==> config.mk <==
export PLATFORM = ihp-sg13g2
export DESIGN_NAME = cla_addsub_pipe
export DESIGN_NICKNAME = d
export VERILOG_FILES = /design/src/rtl/cla_addsub_pipe.sv
export SDC_FILE = /design/constraint.sdc
export NUM_CORES = 1
export LEC_CHECK = 0
export BUFFER_PORTS_ARGS = -buffer_cell sg13g2_buf_2
export CELL_PAD_IN_SITES_DETAIL_PLACEMENT = 1
export CELL_PAD_IN_SITES_GLOBAL_PLACEMENT = 2
export CORE_MARGIN = 25
export CORE_UTILIZATION = 38
export CTS_BUF_LIST = sg13g2_buf_16
export CTS_CLUSTER_DIAMETER = 60
export DETAILED_ROUTE_END_ITERATION = 10
export GPL_TIMING_DRIVEN = 0
export MAX_ROUTING_LAYER = Metal4
export PLACE_DENSITY = 0.8
export SETUP_SLACK_MARGIN = 0.1
export SYNTH_ARGS = -nofsm -noshare
export SYNTH_HDL_FRONTEND = slang
export SYNTH_SLANG_ARGS = --single-unit
==> constraint.sdc <==
create_clock -name clk -period 2.46 [get_ports clk]
set_input_delay 0.492 -clock clk [delete_from_list [all_inputs] [get_ports clk]]
set_output_delay 0.492 -clock clk [all_outputs]
set_load 0.01 [all_outputs]
==> src/rtl/cla_addsub_pipe.sv <==
// Two-stage pipelined carry-lookahead adder/subtractor with valid/ready.
// Optional saturation on signed overflow: define ADDSUB_SAT_EN.
module cla_addsub_pipe #(
    parameter int WIDTH = 32,
    parameter int GRP   = 4
) (
    input  logic             clk,
    input  logic             rst,
    input  logic             in_valid,
    output logic             in_ready,
    input  logic [WIDTH-1:0] in_a,
    input  logic [WIDTH-1:0] in_b,
    input  logic             in_sub,
    output logic             out_valid,
    input  logic             out_ready,
    output logic [WIDTH-1:0] out_sum,
    output logic             out_cout,
    output logic             out_ovf,
    output logic             out_zero
);

    localparam int L = WIDTH / 2;

    // Half-width adder built from GRP-wide lookahead groups; returns {cout, sum}.
    function automatic logic [L:0] cla_add(
        input logic [L-1:0] a,
        input logic [L-1:0] b,
        input logic         cin
    );
        logic [L-1:0] g;
        logic [L-1:0] p;
        logic [L:0]   c;
        logic         gg;
        logic         gp;
        logic         cg;
        g    = a & b;
        p    = a ^ b;
        c    = '0;
        c[0] = cin;
        for (int k = 0; k < L / GRP; k++) begin
            cg = c[k*GRP];
            gg = 1'b0;
            gp = 1'b1;
            for (int j = 0; j < GRP; j++) begin
                gg = g[k*GRP+j] | (p[k*GRP+j] & gg);
                gp = gp & p[k*GRP+j];
                c[k*GRP+j+1] = gg | (gp & cg);
            end
        end
        return {c[L], p ^ c[L-1:0]};
    endfunction

    logic         s1_valid;
    logic [L-1:0] s1_slo;
    logic         s1_clo;
    logic [L-1:0] s1_ahi;
    logic [L-1:0] s1_bhi;

    logic             adv2;
    logic             accept;
    logic [WIDTH-1:0] bx;
    logic [L:0]       lo_res;
    logic [L:0]       hi_res;
    logic [WIDTH-1:0] sum_w;
    logic [WIDTH-1:0] sum_f;
    logic             ovf_w;

    assign adv2     = ~out_valid | out_ready;
    assign in_ready = ~s1_valid | adv2;
    assign accept   = in_valid & in_ready;

    // Stage 1 operand conditioning and low-half add.
    always_comb begin
        bx     = in_sub ? ~in_b : in_b;
        lo_res = cla_add(in_a[L-1:0], bx[L-1:0], in_sub);
    end

    // Stage 2 high-half add, flags and optional saturation.
    always_comb begin
        hi_res = cla_add(s1_ahi, s1_bhi, s1_clo);
        sum_w  = {hi_res[L-1:0], s1_slo};
        ovf_w  = (s1_ahi[L-1] == s1_bhi[L-1]) &
                 (hi_res[L-1] != s1_ahi[L-1]);
`ifdef ADDSUB_SAT_EN
        if (ovf_w)
            sum_f = s1_ahi[L-1] ? {1'b1, {(WIDTH-1){1'b0}}}
                                : {1'b0, {(WIDTH-1){1'b1}}};
        else
            sum_f = sum_w;
`else
        sum_f = sum_w;
`endif
    end

    // Stage 1 register: loads on accept, empties when drained into stage 2.
    always_ff @(posedge clk or posedge rst) begin
        if (rst) begin
            s1_valid <= 1'b0;
            s1_slo   <= '0;
            s1_clo   <= 1'b0;
            s1_ahi   <= '0;
            s1_bhi   <= '0;
        end else if (in_ready) begin
            s1_valid <= in_valid;
            if (accept) begin
                s1_slo <= lo_res[L-1:0];
                s1_clo <= lo_res[L];
                s1_ahi <= in_a[WIDTH-1:L];
                s1_bhi <= bx[WIDTH-1:L];
            end
        end
    end

    // Output register: advances when empty or consumed, holds on stall.
    always_ff @(posedge clk or posedge rst) begin
        if (rst) begin
            out_valid <= 1'b0;
            out_sum   <= '0;
            out_cout  <= 1'b0;
            out_ovf   <= 1'b0;
            out_zero  <= 1'b0;
        end else if (adv2) begin
            out_valid <= s1_valid;
            if (s1_valid) begin
                out_sum  <= sum_f;
                out_cout <= hi_res[L];
                out_ovf  <= ovf_w;
                out_zero <= (sum_f == '0);
            end
        end
    end

endmodule

After elaboration in Yosys (flattened, before gate mapping)
Cells that the tools add are included.

cells by class
  multiplexer cells = 1
  eq/ne operators = 2
  bitwise logic cells = 149
  reductions and logical operators = 3

operators with widths
  operator             number
  AND 1 bit            82
  XOR 16 bit           4
  OR 1 bit             58
  AND 16 bit           2
  zero test 32 bit     1
  two-way mux 32 bit   1
  NOT 32 bit           1
  AND reduction 2 bit  2
  NOT 1 bit            2
  equality test 1 bit  1
  != test 1 bit        1

word-level totals
  bits of input ports = 69
  logic and storage cells = 165
  register bits after elaboration = 86

Logic depth before layout (Yosys ltp)
Gate-level depths: netlist (run 1).

  word-level depth = 17
  gate-level depth with buffers = 15
  gate-level depth less buffers = 12

Least setup slack after synthesis (run 1)
Ideal clock, no wire load.

  path kind = input port to flip-flop
  start = input port in_b[6]
  end = register s1_slo[15]
  setup time = 126 ps
  arrival = 2,027 ps
  setup slack = 306 ps
  data required time = 2,334 ps
  stages on the path = 14
  buffers on the path = 2
  cells stage by stage = buf_2 > xnor2_1 > mux2_1 > nand3_1 > nand2_1 > nor4_1 > a21o_1 > a21o_2 > buf_8 > a21o_1 > nor3_1 > nor4_2 > xnor2_1 > o21ai_1

between the ends
  word-level cells in the longest chain between the ends = 13
  elaborated cells between the ends (all ways) = 17

RTL lines
  item                    RTL line  text
  start: declaration      12        input logic [WIDTH-1:0] in_b,
  NOT 32 bit              74        bx = in_sub ? ~in_b : in_b;
  two-way mux 32 bit (*)  74
  XOR 16 bit              37        p = a ^ b;
  AND 1 bit               45        gg = g[k*GRP+j] | (p[k*GRP+j] & gg);
  OR 1 bit                45
  AND 1 bit               45
  OR 1 bit                45
  OR 1 bit (*)            47        c[k*GRP+j+1] = gg | (gp & cg);
  AND 1 bit (*)           47
  OR 1 bit (*)            47
  AND 1 bit (*)           47
  OR 1 bit (*)            47
  XOR 16 bit (*)          50        return {c[L], p ^ c[L-1:0]};
  end signal: assignment  106       s1_slo <= lo_res[L-1:0];
  end: declaration        54        logic [L-1:0] s1_slo;

Mark *: on every way between the ends. The rest lies on a longest branch, timed or not.
A chain may end at the register's enable or synchronous reset.

Worst setup path after layout (run 1)
  start = input port in_b[5]
  end = register s1_slo[15]

between the ends
  word-level cells in the longest chain between the ends = 15
  elaborated cells between the ends (all ways) = 20

RTL lines
  item                    RTL line
  NOT 32 bit              74
  two-way mux 32 bit (*)  74
  XOR 16 bit              37
  AND 1 bit               45
  OR 1 bit                45
  AND 1 bit               45
  OR 1 bit                45
  AND 1 bit               45
  OR 1 bit                45
  OR 1 bit (*)            47
  AND 1 bit (*)           47
  OR 1 bit (*)            47
  AND 1 bit (*)           47
  OR 1 bit (*)            47
  XOR 16 bit (*)          50

Marked as above.

==> results of run 1 <==
## cell usage after synthesis (13+ instances only)
| library cell | count |
|---|---|
| and2_1 | 14 |
| nor3_1 | 13 |
| inv_1 | 20 |
| nand2_1 | 94 |
| nand2b_1 | 15 |
| nor2_1 | 36 |
| xnor2_1 | 64 |
| a21oi_1 | 41 |
| xor2_1 | 31 |
| mux2_1 | 38 |
| buf_1 | 29 |
| dfrbpq_1 | 86 |
| nand3_1 | 22 |
| o21ai_1 | 75 |
## how the worst max path moves through the flow
stage / slack [ns] / startpoint / endpoint / depth (start not counted)
after floorplan: 0.27 / rst / out_cout / 1
after global placement: -0.36 / rst / out_sum[6] / 2
after detailed placement: -0.52 / in_sub / s1_bhi[0] / 14
after CTS: 0.11 / in_sub / s1_slo[14] / 15
after global routing: 0.08 / in_b[5] / s1_slo[15] / 15
final: 0.21 / in_b[5] / s1_slo[15] / 15
## registers in the layout, indices dropped and copies added (netlist names)
name / flops
out_cout: 1
out_ovf: 1
out_sum: 32
out_valid: 1
out_zero: 1
s1_ahi: 16
s1_bhi: 16
s1_clo: 1
s1_slo: 16
s1_valid: 1
## logic make-up after synthesis
| logic type | share of synthesized area, % |
|---|---|
| AND/OR/NAND/NOR | 20.4 |
| XOR/XNOR | 12.9 |
| multiplexers | 6.43 |
| AO/OA/AOI/OAI | 13.7 |
| buffers and inverters | 7.29 |
| flip-flops | 39.3 |
## per-stage QoR
step                hold slack, ns  power (mW)  utilization, %
finish                       0.279        5.39            46.0
global route                 0.299        5.64            46.0
CTS                          0.282        5.41            45.6
detailed placement           0.275        3.91            42.5
global placement             0.271        3.85            41.4
floorplan                    0.272        3.40               -
## final cells by class
cell class | instances | share of cell area, %
buffer | 59 | 5.21
clock buffer | 17 | 6.02
inverter | 21 | 0.907
clock inverter | 10 | 0.425
timing repair buffer | 140 | 9.58
multi-input combinational | 533 | 45.0
sequential | 86 | 32.9
## what timing repair did
action,CTS,global route
resized for setup,7,9
setup buffers,2,8
pin swaps,1,10
endpoints found under the setup margin,21,21
## metal layers
| layer | up-vias | part of all wire, % |
|---|---|---|
| Metal4 | 0 | 1.3 |
| Metal2 | 2428 | 58 |
| Metal1 | 2758 | - |
| Metal5 | - | 0 |
| Metal3 | 66 | 40 |
## worst max-delay path: stages
cell	delay, ns
buf_2	0.07
buf_4	0.12
nand2b_1	0.08
o21ai_1	0.08
a221oi_1	0.22
nand2_1	0.11
nor4_2	0.16
a21o_1	0.17
a21oi_2	0.09
a21o_1	0.13
buf_2	0.09
and4_1	0.10
nor4_2	0.21
xnor2_1	0.14
o21ai_1	0.07
## power breakdown
part	internal (mW)	switching [mW]
clock	1.01	0.460
combinational	0.646	0.718
sequential	2.39	0.168
total	4.04	1.35
==> impl_metrics.env, run 1 <==
export IMPL_final_antenna_net_count=0
export IMPL_fin_crit_sh_pct=91.5
export IMPL_die_area_sq_um=47500
export IMPL_root_buffer="buf_16"
export IMPL_drt_initial_drc_count=260
export IMPL_ys_ff_latch=86
export IMPL_dr_pass1_iters=4
export IMPL_wl_metal4_um=339
export IMPL_max_vdd_ir_drop_mv=4.13
export IMPL_grt_usage_pct=10.3
export IMPL_route_detailed_drc=0
export IMPL_layoutNonFillerInstCount=866
export IMPL_ys_flop_type="dfrbpq_1"
export IMPL_crit_type="input pin to flop"
export IMPL_hold_path_endpoint="out_sum[23]"
export IMPL_timing_rr_end="out_zero"
export IMPL_yosysTopAreaCell="dfrbpq_1"
export IMPL_min_from="out_sum[23]"
export IMPL_drv_cap=0
export IMPL_nets=927
export IMPL_synthTopCellsByArea="dfrbpq_1 39%, xnor2_1 8.7%, mux2_1 6.4%"
export IMPL_placed_cell_area_sq_um=11800
export IMPL_busiest_layer="Metal2"
export IMPL_die_w_um=218
export IMPL_coreArea_sq_um=27900
export IMPL_syn_nets=768
export IMPL_layout_drive_gt1_share_pct=18.6
export IMPL_synth_cell_type_count=39
export IMPL_grt_overflow=0
export IMPL_cts_tree="done"
export IMPL_violations="fanout limit"
export IMPL_clockBufferDepth=2
export IMPL_grt_pass1_vias=5678
export IMPL_cts_sinks=86
export IMPL_seqCellArea_sq_um=4210
export IMPL_synth_top_cell_area_share_pct=39.3
export IMPL_die_h_um=218
export IMPL_antenna_found_initial=0
export IMPL_rrSetupSlack_ns=0.25
export IMPL_routedWlPerCell_um=30.5
export IMPL_rows=44
export IMPL_io_buffers=89
export IMPL_fin_ws_ns=0.209
export IMPL_clk_pin_slew_ns=0.02
export IMPL_ioPinCount=106
export IMPL_final_common_cell="buf_2"
export IMPL_p_leak_nw=941
export IMPL_cts_buffers=17
export IMPL_worstSkewPairLatency_ns=0.22
export IMPL_dpl_hpwl_mm=21.4
export IMPL_worstPathArrival_ns=2.34
export IMPL_worstHoldPathCells=2
export IMPL_yosysSeqAreaShare_pct=39.3
export IMPL_slew_limit_headroom_pct=86.9
export IMPL_avgViaCountPerCell=6.06
export IMPL_start_util_pct=38.5
export IMPL_avgSynthCellArea_sq_um=15.3
export IMPL_end_kind="flop"
export IMPL_fmax_mhz=444
export IMPL_multi_input_area_sq_um=5760
export IMPL_critPathRequiredTime_ns=2.55
export IMPL_wl_mm=26.4
export IMPL_drv_slew=0
export IMPL_grt_pass1_wl_mm=40.5
export IMPL_grt_start_max_net_pins=17
export IMPL_finClkSkew_ns=0.00648
export IMPL_cts_max_level=4
export IMPL_fin_setup_tns_ns=0
export IMPL_wl_metal2_mm=15.4
export IMPL_antenna_cells=0
export IMPL_use_metal2_pct=19.8
export IMPL_hold_violations=0
export IMPL_startpoint_type="input pin"
export IMPL_wl_metal3_mm=10.7
export IMPL_power_density_nw_per_um2=421
export IMPL_post_place_cells=829
export IMPL_min_path_type="flop to flop"
export IMPL_syn_instance_count=699
export IMPL_r2r_start="s1_bhi[4]"
export IMPL_nFillCells=1966
export IMPL_period_minus_slack_ns=2.25
export IMPL_yosys_warnings=1
export IMPL_postLayoutCellArea_sq_um=12800
export IMPL_via_count=5252
export IMPL_rr_worst_depth=15
export IMPL_area_delta_synth_final_pct=19.4
export IMPL_worst_pin_slew_ns=0.328
export IMPL_setup_viol=0
export IMPL_crit_fanout=8
export IMPL_grt_use_metal3_pct=10.8
export IMPL_use_metal4_pct=0
export IMPL_netlist_area_sq_um=10700
export IMPL_post_place_ws_ns=-0.515
export IMPL_fanout_violations=1
export IMPL_rsz0062_at_grt="no"
export IMPL_ctsHoldBuffers=0
export IMPL_layout_common_cells="109 x buf_2, 94 x nand2_1, 86 x dfrbpq_1, 75 x o21ai_1, 67 x buf_1"
export IMPL_globalplace_congestion=0.657
export IMPL_num_tap_cells=0
export IMPL_status="finished with violations"
Power figures use the tool's default switching activity.
==> run 2, diff against run 1 <==
==> constraint.sdc (replaced) <==
create_clock -name clk -period 2.46 [get_ports clk]
set_input_delay 0.369 -clock clk [delete_from_list [all_inputs] [get_ports clk]]
set_output_delay 0.369 -clock clk [all_outputs]
set_load 0.01 [all_outputs]
==> run 2 against run 1 <==
Effect of this change:
- the run still ends with fanout limit unresolved
- die area did not move
- utilization decreased by 0.21 points
- critical path depth did not move
- first-iteration DRC count down 6.9%
- critical path type is now flop to flop
- largest cell class unchanged
- largest power group unchanged
- highest routed layer unchanged
==> impl_metrics.env, run 2 (synthesis results as in run 1) <==
export IMPL_status="finished with violations"
export IMPL_violations="fanout limit"
export IMPL_root_buffer="buf_16"
export IMPL_rows=44
export IMPL_fin_crit_sh_pct=90.0
export IMPL_p_leak_nw=944
export IMPL_cts_max_level=4
export IMPL_crit_cells=15
export IMPL_nets=922
export IMPL_dpl_hpwl_mm=21.4
export IMPL_rrSetupSlack_ns=0.25
export IMPL_grt_start_max_net_pins=17
export IMPL_die_area_sq_um=47500
export IMPL_max_vdd_ir_drop_mv=4.13
export IMPL_cts_buffers=17
export IMPL_worst_path_max_delay_cell="or4_1"
export IMPL_critPathRequiredTime_ns=2.54
export IMPL_num_tap_cells=0
export IMPL_period_minus_slack_ns=2.21
export IMPL_drt_initial_drc_count=242
export IMPL_grt_usage_pct=10.3
export IMPL_final_antenna_net_count=0
export IMPL_top_register="out_sum"
export IMPL_end_kind="flop"
export IMPL_worstPathArrival_ns=2.29
export IMPL_drv_cap=0
export IMPL_die_h_um=218
export IMPL_timing_rr_end="out_zero"
export IMPL_fmax_mhz=452
export IMPL_largest_reg_flops=32
export IMPL_cts_sinks=86
export IMPL_clockBufferDepth=2
export IMPL_final_common_cell="buf_2"
export IMPL_crit_path_cell_trace="buf_4 -> buf_1 -> nor3_1 -> nand2b_1 -> o21ai_1 -> nand4_1 -> nand4_1 -> buf_2 -> o21ai_1 -> mux2_1 -> a21o_1 -> or4_1 -> nor4_2 -> nand3_1 -> o21ai_1"
export IMPL_layout_drive_gt1_share_pct=18.4
export IMPL_ctsHoldBuffers=0
export IMPL_nFillCells=1967
export IMPL_cpMostUsedCell="o21ai_1"
export IMPL_antenna_cells=0
export IMPL_antenna_found_initial=0
export IMPL_globalplace_congestion=0.657
export IMPL_startpoint_type="flop"
export IMPL_crit_fanout=8
export IMPL_startpoint="s1_bhi[4]"
export IMPL_dr_pass1_iters=4
export IMPL_avgViaCountPerCell=6.03
export IMPL_setup_viol=0
export IMPL_max_stage_delay_ns=0.24
export IMPL_io_buffers=89
export IMPL_clk_pin_slew_ns=0.03
export IMPL_min_path_type="flop to flop"
export IMPL_crit_type="flop to flop"
export IMPL_layoutNonFillerInstCount=861
export IMPL_fanout_violations=1
export IMPL_rsz0062_at_grt="no"
export IMPL_grt_overflow=0
export IMPL_power_density_nw_per_um2=422
export IMPL_worst_pin_slew_ns=0.333
export IMPL_die_w_um=218
export IMPL_endpoint="out_zero"
export IMPL_area_delta_synth_final_pct=18.9
export IMPL_slew_limit_headroom_pct=86.7
export IMPL_fin_hold_ws_ns=0.279
export IMPL_routedWlPerCell_um=30.6
export IMPL_finClkSkew_ns=0.00630
export IMPL_critPathBufInv=3
export IMPL_cpLargestDelayFamily="simple AND/OR/NAND/NOR gates"
export IMPL_route_detailed_drc=0
export IMPL_r2r_start="s1_bhi[4]"
export IMPL_cts_tree="done"
export IMPL_layout_common_cells="109 x buf_2, 94 x nand2_1, 86 x dfrbpq_1, 75 x o21ai_1, 65 x buf_1"
export IMPL_start_util_pct=38.5
export IMPL_worstHoldPathCells=2
export IMPL_rr_worst_depth=15
export IMPL_fin_setup_tns_ns=0
export IMPL_grt_pass1_vias=5674
export IMPL_wl_mm=26.3
export IMPL_grt_pass1_wl_mm=40.5
export IMPL_coreArea_sq_um=27900
export IMPL_hold_violations=0
export IMPL_drv_slew=0
export IMPL_post_place_cells=829
export IMPL_via_count=5190
export IMPL_worstSkewPairLatency_ns=0.22
export IMPL_ioPinCount=106
==> run 2: cell types whose count changed in the layout (fill, tap and decap cells not counted) <==
cell | before | now
buf_1 | 67 | 65
buf_4 | 15 | 12
==> run 2: cell type report <==
class / count / area, sq um / area share (%)
multi-input combinational: 533 / 5760 / 45.2
buffer: 59 / 666 / 5.22
clock buffer: 17 / 771 / 6.05
sequential: 86 / 4210 / 33.0
timing repair buffer: 135 / 1170 / 9.18
inverter: 21 / 116 / 0.911
clock inverter: 10 / 54.4 / 0.427
==> run 2: stage by stage <==
| stage | utilization (%) | instance area (sq um) | total power [mW] | setup slack (ns) |
|---|---|---|---|---|
| finish | 45.8 | 12700 | 5.38 | 0.245 |
| global placement | 41.4 | 11500 | 3.85 | -0.235 |
| detailed placement | 42.5 | 11800 | 3.91 | -0.392 |
| CTS | 45.5 | 12700 | 5.41 | 0.146 |
| floorplan | - | 10700 | 3.40 | 0.395 |
| global route | 45.8 | 12700 | 5.63 | 0.108 |
==> run 2: worst min-delay path by stage <==
stage	slack (ns)	endpoint	start
floorplan	0.27	s1_slo[13]	s1_slo[13]
global placement	0.27	out_sum[25]	out_sum[25]
detailed placement	0.28	out_sum[23]	out_sum[23]
CTS	0.28	out_sum[23]	out_sum[23]
global route	0.30	out_sum[21]	out_sum[21]
finish	0.28	out_sum[23]	out_sum[23]
==> run 2: what timing repair did <==
action | in CTS | in global routing
setup endpoints to repair | 17 | 19
pin swaps | 1 | 1
gates resized for setup | 5 | 6
setup buffers | 2 | 3
==> run 2: worst reg2reg max path: stages, from the launching register on <==
cell and delay, ns:
dfrbpq_1 0.17, buf_4 0.07, buf_1 0.14, nor3_1 0.12, nand2b_1 0.10, o21ai_1 0.09
nand4_1 0.07, nand4_1 0.12, buf_2 0.12, o21ai_1 0.17, mux2_1 0.20, a21o_1 0.14
or4_1 0.24, nor4_2 0.11, nand3_1 0.10, o21ai_1 0.11
==> run 2: per-layer routing <==
layer | track usage, % | routed length (um) | vias to the layer above
Metal1 | - | - | 2746
Metal2 | 19.8 | 15600 | 2402
Metal3 | 10.8 | 10600 | 42
Metal4 | 0 | 140 | 0
Metal5 | - | 0 | -
==> run 2: where the power goes <==
part           internal [mW]  total [mW]  switching, mW
Combinational          0.641        1.36          0.715
Clock                   1.01        1.47          0.458
Sequential              2.39        2.55          0.168
Total                   4.04        5.38           1.34
==> run 3, diff against run 2 <==
--- a/config.mk
+++ b/config.mk
@@ -16,6 +16,7 @@
 export GPL_TIMING_DRIVEN = 0
 export MAX_ROUTING_LAYER = Metal4
 export PLACE_DENSITY = 0.8
+export REMOVE_ABC_BUFFERS = 1
 export SETUP_SLACK_MARGIN = 0.1
 export SYNTH_ARGS = -nofsm -noshare
 export SYNTH_HDL_FRONTEND = slang
==> constraint.sdc (replaced) <==
create_clock -name clk -period 2.46 [get_ports clk]
set_input_delay 0.123 -clock clk [delete_from_list [all_inputs] [get_ports clk]]
set_output_delay 0.123 -clock clk [all_outputs]
set_load 0.01 [all_outputs]
==> run 3 against run 2 <==
Effect of this change:
- the flow still finishes with violations (fanout limit)
- final area down 2.8%
- power decreased by 1.2%
- worst setup slack better by 0.0056 ns
- utilization shrank 1.3 points
- critical path depth unchanged
- clock-buffer cell count stayed put
- clock skew about the same
- via count increased by 0.50%
- non-clock buffer count decreased by 21
- critical path type unchanged
- largest cell class unchanged
==> impl_metrics.env, run 3 (synthesis results as in run 1) <==
export IMPL_cts_sinks=86
export IMPL_r2r_start="s1_ahi[4]"
export IMPL_grt_pass1_vias=5553
export IMPL_rrSetupSlack_ns=0.25
export IMPL_via_count=5216
export IMPL_status="finished with violations"
export IMPL_cts_max_level=4
export IMPL_power_density_nw_per_um2=429
export IMPL_rsz0062_at_grt="yes"
export IMPL_critPathRequiredTime_ns=2.54
export IMPL_crit_fanout=8
export IMPL_grt_start_max_net_pins=17
export IMPL_layout_common_cells="110 x buf_2, 94 x nand2_1, 86 x dfrbpq_1, 75 x o21ai_1, 64 x xnor2_1"
export IMPL_max_vdd_ir_drop_mv=6.01
export IMPL_top_register="out_sum"
export IMPL_post_place_cells=801
export IMPL_min_from="in_valid"
export IMPL_setup_viol=0
export IMPL_drv_slew=0
export IMPL_num_tap_cells=0
export IMPL_largest_reg_flops=32
export IMPL_end_kind="flop"
export IMPL_die_h_um=218
export IMPL_avgViaCountPerCell=6.21
export IMPL_worstPathArrival_ns=2.29
export IMPL_postLayoutCellArea_sq_um=12400
export IMPL_fin_hold_ws_ns=0.0917
export IMPL_cts_tree="done"
export IMPL_violations="fanout limit"
export IMPL_worstSkewPairLatency_ns=0.22
export IMPL_hold_violations=0
export IMPL_io_buffers=105
export IMPL_hold_path_endpoint="s1_valid"
export IMPL_clk_pin_slew_ns=0.03
export IMPL_period_minus_slack_ns=2.21
export IMPL_p_total_mw=5.32
export IMPL_p_leak_nw=965
export IMPL_route_detailed_drc=0
export IMPL_layoutNonFillerInstCount=840
export IMPL_min_path_type="input pin to flop"
export IMPL_antenna_found_initial=0
export IMPL_fin_util_pct=44.5
export IMPL_cts_buffers=17
export IMPL_final_antenna_net_count=0
export IMPL_post_place_ws_ns=-0.848
export IMPL_globalplace_congestion=0.653
export IMPL_root_buffer="buf_16"
export IMPL_coreArea_sq_um=27900
export IMPL_rows=44
export IMPL_routedWlPerCell_um=29.8
export IMPL_die_area_sq_um=47500
export IMPL_slew_limit_headroom_pct=84.1
export IMPL_start_util_pct=38.5
export IMPL_max_stage_delay_ns=0.21
export IMPL_wl_mm=25.0
export IMPL_layout_drive_gt1_share_pct=17.0
export IMPL_crit_path_cell_trace="buf_1 -> nor3_1 -> nand2b_1 -> o21ai_1 -> nand4_1 -> nand4_1 -> buf_4 -> o21ai_1 -> buf_2 -> mux2_1 -> a21o_1 -> or4_1 -> nor4_1 -> nand3_1 -> o21ai_1"
export IMPL_grt_overflow=0
export IMPL_ioPinCount=106
export IMPL_cpMostUsedCell="o21ai_1"
export IMPL_antenna_cells=0
export IMPL_startpoint_type="flop"
export IMPL_timing_rr_end="out_zero"
export IMPL_area_delta_synth_final_pct=15.5
export IMPL_fanout_violations=1
export IMPL_worst_path_max_delay_cell="or4_1"
export IMPL_crit_type="flop to flop"
export IMPL_wl_metal3_mm=10.6
export IMPL_drv_cap=0
export IMPL_die_w_um=218
export IMPL_dpl_hpwl_mm=20.1
export IMPL_wl_metal4_um=288
export IMPL_fmax_mhz=453
export IMPL_fin_setup_tns_ns=0
export IMPL_rr_worst_depth=15
export IMPL_placed_cell_area_sq_um=11400
export IMPL_grt_pass1_wl_mm=38.5
export IMPL_drt_initial_drc_count=255
export IMPL_final_common_cell="buf_2"
export IMPL_worst_pin_slew_ns=0.398
export IMPL_wl_metal2_mm=14.2
export IMPL_nets=901
export IMPL_grt_usage_pct=9.62
export IMPL_fin_ws_ns=0.251
export IMPL_clockBufferDepth=2
export IMPL_finClkSkew_ns=0.00594
export IMPL_worstHoldPathCells=2
export IMPL_startpoint="s1_ahi[4]"
export IMPL_dr_pass1_iters=6
export IMPL_fin_crit_sh_pct=89.8
==> run 3: what timing repair did <==
action	CTS	global route
endpoints found under the setup margin	12	8
gates resized for setup	9	1
setup buffers	7	7
cloned	0	0
pin swaps	4	2
hold buffers	0	0
==> run 3: area by class of cell <==
type / count / area, sq um
multi-input combinational: 533 / 5740
clock inverter: 10 / 54.4
timing repair buffer: 173 / 1490
clock buffer: 17 / 771
inverter: 21 / 120
fill: 1948 / 15500
sequential: 86 / 4210
==> run 3: where the power goes <==
group	switching, mW	internal (mW)
sequential	0.199	2.39
clock	0.463	1.01
combinational	0.660	0.597
total	1.32	3.99
==> run 3: per-layer routing <==
metal	track usage [%]	part of all wire [%]	vias up
Metal1	-	-	2705
Metal2	18.1	57	2454
Metal3	10.5	42	57
Metal4	0.0369	1.2	0
Metal5	-	0	-
==> run 3: worst max path at each step <==
| stage | slack (ns) | cells past startpoint | to |
|---|---|---|---|
| after global routing | 0.07 | 21 | s1_slo[10] |
| final | 0.25 | 15 | out_zero |
| after global placement | -0.70 | 13 | s1_slo[8] |
| after detailed placement | -0.85 | 19 | s1_slo[15] |
| after CTS | 0.09 | 18 | s1_slo[15] |
| after floorplan | 0.58 | 12 | out_zero |
==> run 3: critical path, delay by kind of cell, from the launching register on <==
kind                   cells  cell delay, ns
buffers and inverters      3            0.38
and+or+nand+nor            7            0.94
muxes                      1            0.16
AOI/OAI and AO/OA          4            0.41
DFF                        1            0.20
